==> src/rtl/mips_decode_pkg.sv <==
// MIPS instruction field positions and opcode constants shared by the fetch-to-decode buffer.
package mips_decode_pkg;

    localparam int INSTR_W = 32;

    localparam int OPC_HI = 31;
    localparam int OPC_LO = 26;
    localparam int RS_HI  = 25;
    localparam int RS_LO  = 21;
    localparam int RT_HI  = 20;
    localparam int RT_LO  = 16;
    localparam int RD_HI  = 15;
    localparam int RD_LO  = 11;
    localparam int SH_HI  = 10;
    localparam int SH_LO  = 6;
    localparam int FN_HI  = 5;
    localparam int FN_LO  = 0;

    localparam int IMM_W   = 16;
    localparam int JADDR_W = 26;

    localparam logic [5:0] OPC_RTYPE = 6'h00;

endpackage

==> src/rtl/instr_fields.sv <==
// Combinational MIPS field slicer/extender with jump-target computation; zero latency,
// no backpressure. Every output is forced to 0 while i_vld is low.
module instr_fields
    import mips_decode_pkg::*;
#(
    parameter int PC_W = 32,
    parameter int XLEN = 32
) (
    input  logic               i_vld,
    input  logic [INSTR_W-1:0] i_instr,
    input  logic [PC_W-1:0]    i_pc,
    output logic [5:0]         o_opcode,
    output logic [4:0]         o_rs,
    output logic [4:0]         o_rt,
    output logic [4:0]         o_rd,
    output logic [4:0]         o_shamnt,
    output logic [5:0]         o_fnct,
    output logic [XLEN-1:0]    o_imm_sext,
    output logic [XLEN-1:0]    o_imm_zext,
    output logic [PC_W-1:0]    o_jtarget,
    output logic [PC_W-1:0]    o_pc,
    output logic               o_is_rtype
);

    // Only the 256 MB region bits of pc+4 survive into the jump target.
    localparam logic [PC_W-1:0] REGION_MASK = ~PC_W'(28'hFFF_FFFF);

    logic [IMM_W-1:0] w_imm;
    logic [PC_W-1:0]  w_pc4;
    logic [PC_W-1:0]  w_jt;

    assign w_imm = i_instr[IMM_W-1:0];
    assign w_pc4 = i_pc + PC_W'(4);
    assign w_jt  = (w_pc4 & REGION_MASK) | PC_W'({i_instr[JADDR_W-1:0], 2'b00});

    assign o_opcode   = i_vld ? i_instr[OPC_HI:OPC_LO] : '0;
    assign o_rs       = i_vld ? i_instr[RS_HI:RS_LO]   : '0;
    assign o_rt       = i_vld ? i_instr[RT_HI:RT_LO]   : '0;
    assign o_rd       = i_vld ? i_instr[RD_HI:RD_LO]   : '0;
    assign o_shamnt   = i_vld ? i_instr[SH_HI:SH_LO]   : '0;
    assign o_fnct     = i_vld ? i_instr[FN_HI:FN_LO]   : '0;
    assign o_imm_sext = i_vld ? XLEN'(signed'(w_imm))  : '0;
    assign o_imm_zext = i_vld ? XLEN'(w_imm)           : '0;
    assign o_jtarget  = i_vld ? w_jt                   : '0;
    assign o_pc       = i_vld ? i_pc                   : '0;
    assign o_is_rtype = i_vld && (i_instr[OPC_HI:OPC_LO] == OPC_RTYPE);

endmodule

==> src/rtl/instr_decode_buf.sv <==
// Fetch-to-decode circular buffer presenting a pre-decoded head; push into empty is visible
// one edge later. in_ready drops when full (no same-cycle pass-through); head holds while stalled.
module instr_decode_buf
    import mips_decode_pkg::*;
#(
    parameter int DEPTH = 4,
    parameter int PC_W  = 32,
    parameter int XLEN  = 32
) (
    input  logic                     clk,
    input  logic                     rst,
    input  logic                     in_valid,
    output logic                     in_ready,
    input  logic [INSTR_W-1:0]       in_instr,
    input  logic [PC_W-1:0]          in_pc,
    input  logic                     flush,
    output logic                     out_valid,
    input  logic                     out_ready,
    output logic [5:0]               out_opcode,
    output logic [4:0]               out_rs,
    output logic [4:0]               out_rt,
    output logic [4:0]               out_rd,
    output logic [4:0]               out_shamnt,
    output logic [5:0]               out_fnct,
    output logic [XLEN-1:0]          out_imm_sext,
    output logic [XLEN-1:0]          out_imm_zext,
    output logic [PC_W-1:0]          out_jtarget,
    output logic [PC_W-1:0]          out_pc,
    output logic                     out_is_rtype,
    output logic [$clog2(DEPTH):0]   out_count
);

    localparam int PW = $clog2(DEPTH);
    localparam int CW = PW + 1;
    localparam logic [CW-1:0] DEPTH_C = CW'(DEPTH);

    logic [INSTR_W-1:0] r_instr_mem [DEPTH];
    logic [PC_W-1:0]    r_pc_mem    [DEPTH];
    logic [PW-1:0]      r_wr_ptr;
    logic [PW-1:0]      r_rd_ptr;
    logic [CW-1:0]      r_count;

    logic w_push;
    logic w_pop;

    assign in_ready  = !rst && (r_count < DEPTH_C);
    assign out_valid = (r_count != '0);
    assign out_count = r_count;
    assign w_push    = in_valid && in_ready;
    assign w_pop     = out_valid && out_ready;

    always_ff @(posedge clk or posedge rst) begin
        if (rst) begin
            r_wr_ptr <= '0;
            r_rd_ptr <= '0;
            r_count  <= '0;
        end else if (flush) begin
            r_wr_ptr <= '0;
            r_rd_ptr <= '0;
            r_count  <= '0;
        end else begin
            if (w_push) r_wr_ptr <= r_wr_ptr + PW'(1);
            if (w_pop)  r_rd_ptr <= r_rd_ptr + PW'(1);
            case ({w_push, w_pop})
                2'b10:   r_count <= r_count + CW'(1);
                2'b01:   r_count <= r_count - CW'(1);
                default: r_count <= r_count;
            endcase
        end
    end

    // Payload storage carries no reset; validity is tracked solely by r_count.
    always_ff @(posedge clk) begin
        if (w_push && !flush) begin
            r_instr_mem[r_wr_ptr] <= in_instr;
            r_pc_mem[r_wr_ptr]    <= in_pc;
        end
    end

    instr_fields #(
        .PC_W (PC_W),
        .XLEN (XLEN)
    ) u_fields (
        .i_vld      (out_valid),
        .i_instr    (r_instr_mem[r_rd_ptr]),
        .i_pc       (r_pc_mem[r_rd_ptr]),
        .o_opcode   (out_opcode),
        .o_rs       (out_rs),
        .o_rt       (out_rt),
        .o_rd       (out_rd),
        .o_shamnt   (out_shamnt),
        .o_fnct     (out_fnct),
        .o_imm_sext (out_imm_sext),
        .o_imm_zext (out_imm_zext),
        .o_jtarget  (out_jtarget),
        .o_pc       (out_pc),
        .o_is_rtype (out_is_rtype)
    );

endmodule

==> config.mk <==
export PLATFORM = asap7
export DESIGN_NAME = instr_decode_buf
export DESIGN_NICKNAME = d
export VERILOG_FILES = /design/src/rtl/mips_decode_pkg.sv /design/src/rtl/instr_fields.sv /design/src/rtl/instr_decode_buf.sv
export SDC_FILE = /design/constraint.sdc
export NUM_CORES = 1
export LEC_CHECK = 0
export ABC_AREA = 1
export BUFFER_PORTS_ARGS = -buffer_cell BUFx3_ASAP7_75t_R
export CORE_MARGIN = 1
export CORE_UTILIZATION = 35
export CORNER = TC
export CTS_CLUSTER_SIZE = 20
export DETAILED_ROUTE_END_ITERATION = 16
export GPL_TIMING_DRIVEN = 0
export PLACE_DENSITY_LB_ADDON = 0.15
export SETUP_SLACK_MARGIN = 2.0
export SLEW_MARGIN = 10
export SYNTH_ARGS = -nofsm -noshare
export SYNTH_HDL_FRONTEND = slang
export SYNTH_SLANG_ARGS = --single-unit
==> constraint.sdc <==
# times in ps, capacitances in fF
create_clock -name clk -period 700 [get_ports clk]
set_input_delay 105 -clock clk [delete_from_list [all_inputs] [get_ports clk]]
set_output_delay 105 -clock clk [all_outputs]
set_load 1 [all_outputs]
==> results.sh, run 1 <==
export IMPL_die_x_um=25.28
export IMPL_syn_to_final_growth_pct=16.22
export IMPL_syn_area_um2=189.6
export IMPL_finalSetupViolations=0
export IMPL_overflow=0
export IMPL_wl_per_cell_um=2.628
export IMPL_vias=13619
export IMPL_core_um2=532.9
export IMPL_multi_input_area_um2=94.30
export IMPL_synth_top_area_cell="DFFHQNx1"
export IMPL_dp_slack_ps=194.2
export IMPL_crit_arrival_ps=495
export IMPL_n_antenna_cell=0
export IMPL_rsz0062_at_grt="no"
export IMPL_ir_worst_vdd_uv=2544
export IMPL_ios=235
export IMPL_startpoint="r_rd_ptr[0]$_DFFE_PP0P_"
export IMPL_die_area_um2=638.8
export IMPL_startpoint_type="flop"
export IMPL_std_cell_rows=85
export IMPL_gp_congestion=0.5557
export IMPL_postSynth_asyncResetShare_pct=2.662
export IMPL_synth_seq_area_share_pct=40.77
export IMPL_r2r_start="out_count[2]$_DFFE_PP0P_"
export IMPL_cp_cell_sequence="BUFx6f > INVx3 > BUFx12f > BUFx2 > BUFx2 > BUFx2 > AO21x1 > AO21x1 > AOI21x1 > BUFx2 > BUFx3"
export IMPL_power_density_nw_per_um2=11510
export IMPL_fin_ws_ps=99.84
export IMPL_finalHoldViolCount=0
export IMPL_drv_slew=0
export IMPL_nets=1810
export IMPL_cp_end_kind="output port"
export IMPL_cap_violations=0
export IMPL_path_class="flop to output port"
export IMPL_min_period_over_period_pct=85.74
export IMPL_yosysMostFrequentCell="AO21x1"
export IMPL_ys_top_cells_by_count="AO21x1 (269), NOR2x1 (267), DFFHQNx1 (256)"
export IMPL_fin_setup_tns_ps=0
export IMPL_htree_levels=1
export IMPL_drtIter0Drc=216
export IMPL_p_leak_nw=199.0
export IMPL_grt_pass1_wl_um=7443
export IMPL_avgViaCountPerCell=7.115
export IMPL_track_usage_pct=9.303
export IMPL_cts_buffers=17
export IMPL_slowest_stage="DFFASRHQNx1"
export IMPL_grt_pass1_vias=12557
export IMPL_syn_area_per_cell_um2=0.1279
export IMPL_required_ps=595
export IMPL_tritoncts="done"
export IMPL_yosysWarnings=1
export IMPL_wl_um=5030
export IMPL_fin_skew_ps=8.145
export IMPL_period_minus_slack_ps=600.2
export IMPL_layout_drive_gt1_share_pct=34.86
export IMPL_regArea_um2=77.30
export IMPL_cts_root_buf="BUFx8"
export IMPL_synthFlopType="DFFHQNx1"
export IMPL_ant_nets=0
export IMPL_portBuffers=216
export IMPL_fmax_mhz=1666
export IMPL_tightest_slew_ps=125.9
export IMPL_die_h_um=25.28
export IMPL_fill_cells=2736
export IMPL_first_pass_iters=3
export IMPL_cts_setup_buffers=0
export IMPL_hold_class="input pin to asynchronous set/reset pin"
export IMPL_cts_sinks=263
export IMPL_ys_top_cells_by_area="DFFHQNx1 (39%), AO21x1 (12%), NOR2x1 (12%)"
export IMPL_worstPathMaxFanout=20
export IMPL_grt_max_degree=22
export IMPL_status="finished clean"
export IMPL_clkLatencyLatePin_ps=87
export IMPL_critPathMostFrequentCell="BUFx2"
export IMPL_synthCells=1482
export IMPL_dp_hpwl_um=3682
export IMPL_crit_path_max_incr_delay_ps=58
export IMPL_yosys_register_bits=263
export IMPL_cts_reportedPaths_clkPinSlew_ps=16
export IMPL_start_util_pct=35.58
export IMPL_drc=0
export IMPL_synth_cell_types=30
export IMPL_cts_buffer_depth=3
export IMPL_max_slew_margin_rel_pct=60.65
export IMPL_cts_resized=0
export IMPL_cts_hold_buffers=0
export IMPL_netlist_area_leader_share_pct=39.37
cell families after synthesis:
logic type                 Yosys count  share of synthesized area [%]
AOI/OAI and AO/OA                  523                          27.50
xor gates and xnor gates             1                        0.08458
adders and majority gates            1                         0.1077
buffers and inverters              220                          9.450
DFF                                263                          40.77
other                                2                        0.04614
and+or+nand+nor                    472                          22.04
path summary, 6_finish.rpt:
check,to,slack [ps],cells past startpoint
min in group clk,r_pc_mem[1][5]$_DFFE_PP_,39,2
worst max-delay path,out_imm_sext[19],100,11
worst min-delay path,out_count[1]$_DFFE_PP0P_,34,2
worst max register to register,r_pc_mem[0][13]$_DFFE_PP_,376,9
worst min register to register,r_instr_mem[3][4]$_DFFE_PP_,65,2
max in group asynchronous,r_rd_ptr[1]$_DFFE_PP0P_,643,2
layout make-up:
type / count / share of cell area, %
multi-input combinational: 997 / 42.79
sequential: 263 / 35.08
timing repair buffer: 216 / 8.575
buffer: 199 / 7.668
clock buffer: 21 / 2.448
tap: 170 / 2.250
tie: 25 / 0.4962
inverter: 21 / 0.4631
clock inverter: 2 / 0.2250
critical path: cells and delay by family (launching register included):
| family | cells | cell delay [ps] |
|---|---|---|
| buffers and inverters | 8 | 224 |
| AOI/OAI and AO/OA | 3 | 111 |
| DFF | 1 | 58 |
report_power, final:
part | internal (W) | leakage, nW | switching [W] | total, W
Clock | 0.000163 | 8.75 | 0.000160 | 0.000323
Sequential | 0.000724 | 58.1 | 0.000114 | 0.000838
Combinational | 0.000748 | 132 | 0.000628 | 0.00138
Total | 0.00163 | 199 | 0.000902 | 0.00254
layout by cell type, fill, tap and decap left out, drive strengths merged:
| cell type | Yosys | routed |
|---|---|---|
| NAND3 | 2 | 2 |
| AO22 | 1 | 1 |
| AND5 | 1 | 1 |
| OAI21 | 59 | 59 |
| AND2 | 33 | 33 |
| CKINVDC | 0 | 1 |
| AND3 | 5 | 5 |
| NOR3 | 2 | 2 |
| DFFASRHQN | 7 | 7 |
| TIEHI | 1 | 7 |
| NAND2 | 157 | 157 |
| AOI21 | 34 | 34 |
| OR3 | 3 | 3 |
| OAI22 | 30 | 30 |
| NOR2 | 269 | 269 |
| XOR2 | 1 | 1 |
| TIELO | 1 | 18 |
| INV | 21 | 22 |
| DFFHQN | 256 | 256 |
| FA | 1 | 1 |
| AO21 | 269 | 269 |
| OA21 | 130 | 130 |
| BUF | 199 | 436 |
flip-flops by register name, summed over array words and instances, names as in the netlist:
signal and flops:
r_instr_mem 128, r_pc_mem 128, r_wr_ptr 2, out_count 3
r_rd_ptr 2
per-stage QoR:
step                      instance area, um2  std cells  hold WS (ps)  power [W]  utilization (%)
final                                  220.4       1914         33.88   0.002537            41.35
after global routing                   220.4       1914         30.68   0.002633            41.35
after CTS                              220.4       1914         29.26   0.002557            41.35
after detailed placement               214.5       1891         64.45   0.002240            40.25
after global placement                 214.5       1891         64.57   0.002234            40.25
after floorplan                        190.6       1505         63.37   0.001775                -
per-layer routing:
layer	vias to the layer above	track usage [%]	wire length (um)
M1	5284	-	-
M2	7518	22.10	2102
M3	641	18.98	2410
M4	176	2.052	327
M5	0	2.037	189
M6	0	0	0
M7	-	0	0
(Power assumes the default switching activity.)
==> run 2: changes to the inputs <==
- CORE_UTILIZATION: 35 -> 28
==> run 2 against run 1 <==
Effect of this change:
- combinational power about the same
- maximum frequency decreased by 1.2%
- global-route usage decreased by 1.3 points
- die area increased by 23%
- routed wire length increased by 7.6%
- worst hold slack got worse by 0.96 ps
- clock power increased by 4%
- clock-buffer cell count increased by 5
- core utilization decreased by 8.3 points
- clock skew increased by 1.8 ps
- setup slack got worse by 7.4 ps
- power increased by 0.72%
==> results.sh, run 2 (synthesis results as in run 1) <==
export IMPL_status="finished clean"
export IMPL_p_leak_nw=199.4
export IMPL_drtIter0Drc=166
export IMPL_mostFrequentLayoutCell="AO21x1"
export IMPL_finalNonFillerCells=1990
export IMPL_start_util_pct=28.16
export IMPL_vias=13795
export IMPL_htree_levels=1
export IMPL_cts_root_buf="BUFx8"
export IMPL_fill_cells=3235
export IMPL_n_antenna_cell=0
export IMPL_fin_skew_ps=9.905
export IMPL_cts_buffer_depth=3
export IMPL_dp_cells=1962
export IMPL_grt_max_degree=22
export IMPL_syn_to_final_growth_pct=17.42
export IMPL_fin_ws_ps=92.48
export IMPL_finalSetupViolations=0
export IMPL_tritoncts="done"
export IMPL_crit_arrival_ps=503
export IMPL_core_um2=673.2
export IMPL_overflow=0
export IMPL_portBuffers=216
export IMPL_die_x_um=28.02
export IMPL_cts_resized=0
export IMPL_cts_buffers=17
export IMPL_cp_end_kind="output port"
export IMPL_finalHoldViolCount=0
export IMPL_path_class="flop to output port"
export IMPL_layout_common_cells="AO21x1 (269), NOR2x1 (267), DFFHQNx1 (256)"
export IMPL_wl_per_cell_um=2.720
export IMPL_die_h_um=28.02
export IMPL_fin_setup_tns_ps=0
export IMPL_startpoint_type="flop"
export IMPL_r2r_slack_ps=369
export IMPL_gp_congestion=0.5603
export IMPL_dp_hpwl_um=3925
export IMPL_std_cell_rows=96
export IMPL_required_ps=595
export IMPL_cap_violations=0
export IMPL_ir_worst_vdd_uv=3146
export IMPL_wl_um=5413
export IMPL_cts_setup_buffers=0
export IMPL_stdcell_area_um2=222.7
export IMPL_dp_slack_ps=185.6
export IMPL_period_minus_slack_ps=607.5
export IMPL_layout_drive_gt1_share_pct=35.05
export IMPL_worstPathMaxFanout=20
export IMPL_fmax_mhz=1646
export IMPL_track_usage_pct=8.050
export IMPL_placed_area_um2=216.5
export IMPL_min_period_over_period_pct=86.79
export IMPL_rsz0062_at_grt="no"
export IMPL_cts_reportedPaths_clkPinSlew_ps=17
export IMPL_ios=235
export IMPL_cts_sinks=263
export IMPL_clkLatencyLatePin_ps=89
export IMPL_cts_hold_buffers=0
export IMPL_nets=1810
export IMPL_power_density_nw_per_um2=11480
export IMPL_grt_pass1_wl_um=7806
export IMPL_reg2regPathDepth=9
export IMPL_die_area_um2=785.2
export IMPL_grt_pass1_vias=12457
export IMPL_hold_class="input pin to asynchronous set/reset pin"
export IMPL_ant_nets=0
export IMPL_drc=0
export IMPL_max_slew_margin_rel_pct=60.04
export IMPL_tightest_slew_ps=127.9
export IMPL_avgViaCountPerCell=6.932
export IMPL_drv_slew=0
export IMPL_first_pass_iters=4
[run 2: critical path, cell delays in order, from the launching register on]
cell and delay, ps:
DFFASRHQNx1 59, BUFx6f 25, INVx4 18, BUFx2 42, BUFx2 47, BUFx2 45, AO21x1 29, AO21x1 24
AOI21x1 57, BUFx2 39, BUFx3 17
[run 2: cell type report]
cell class              count  area (um2)  area share, %
repair buffers            216       18.90          8.487
well taps                 241       7.028          3.156
tie cells                  25       1.094         0.4911
clock inverters             2      0.2187        0.09823
flip-flops and latches    263       77.30          34.72
multi-input cells         997       94.30          42.35
plain buffers             199       16.90          7.590
inverters                  21       1.021         0.4584
clock buffers              26       5.890          2.646
[run 2: power by group]
group	internal [W]	switching (W)	total, W	leakage, nW
combinational	0.000748	0.000635	0.00138	132
clock	0.000172	0.000163	0.000335	9.11
sequential	0.000723	0.000114	0.000837	58.1
[run 2: per-stage QoR]
step                hold slack, ps  utilization (%)  power [W]
floorplan                    63.37                -   0.001775
global placement             64.73            32.16   0.002244
detailed placement           64.33            32.16   0.002250
CTS                          29.84            33.07   0.002580
global route                 28.98            33.07   0.002656
finish                       32.93            33.07   0.002555
[run 2: routing by layer]
| layer | track usage, % | vias to the layer above | wire length [um] |
|---|---|---|---|
| M1 | - | 5289 | - |
| M5 | 1.761 | 0 | 193 |
| M6 | 0 | 0 | 0 |
| M2 | 20.05 | 7708 | 2403 |
| M4 | 1.974 | 153 | 359 |
| M3 | 15.52 | 645 | 2456 |
| M7 | 0 | - | 0 |
[run 2: path summary, 6_finish.rpt]
| kind | start | to |
|---|---|---|
| worst max-delay path | r_rd_ptr[1]$_DFFE_PP0P_ | out_imm_sext[30] |
| worst min-delay path | rst | r_wr_ptr[0]$_DFFE_PP0P_ |
| worst max register to register | out_count[2]$_DFFE_PP0P_ | r_pc_mem[0][13]$_DFFE_PP_ |
| worst min register to register | r_pc_mem[3][0]$_DFFE_PP_ | r_pc_mem[3][0]$_DFFE_PP_ |
| max in group asynchronous | rst | r_rd_ptr[1]$_DFFE_PP0P_ |
| min in group clk | in_instr[29] | r_instr_mem[1][29]$_DFFE_PP_ |
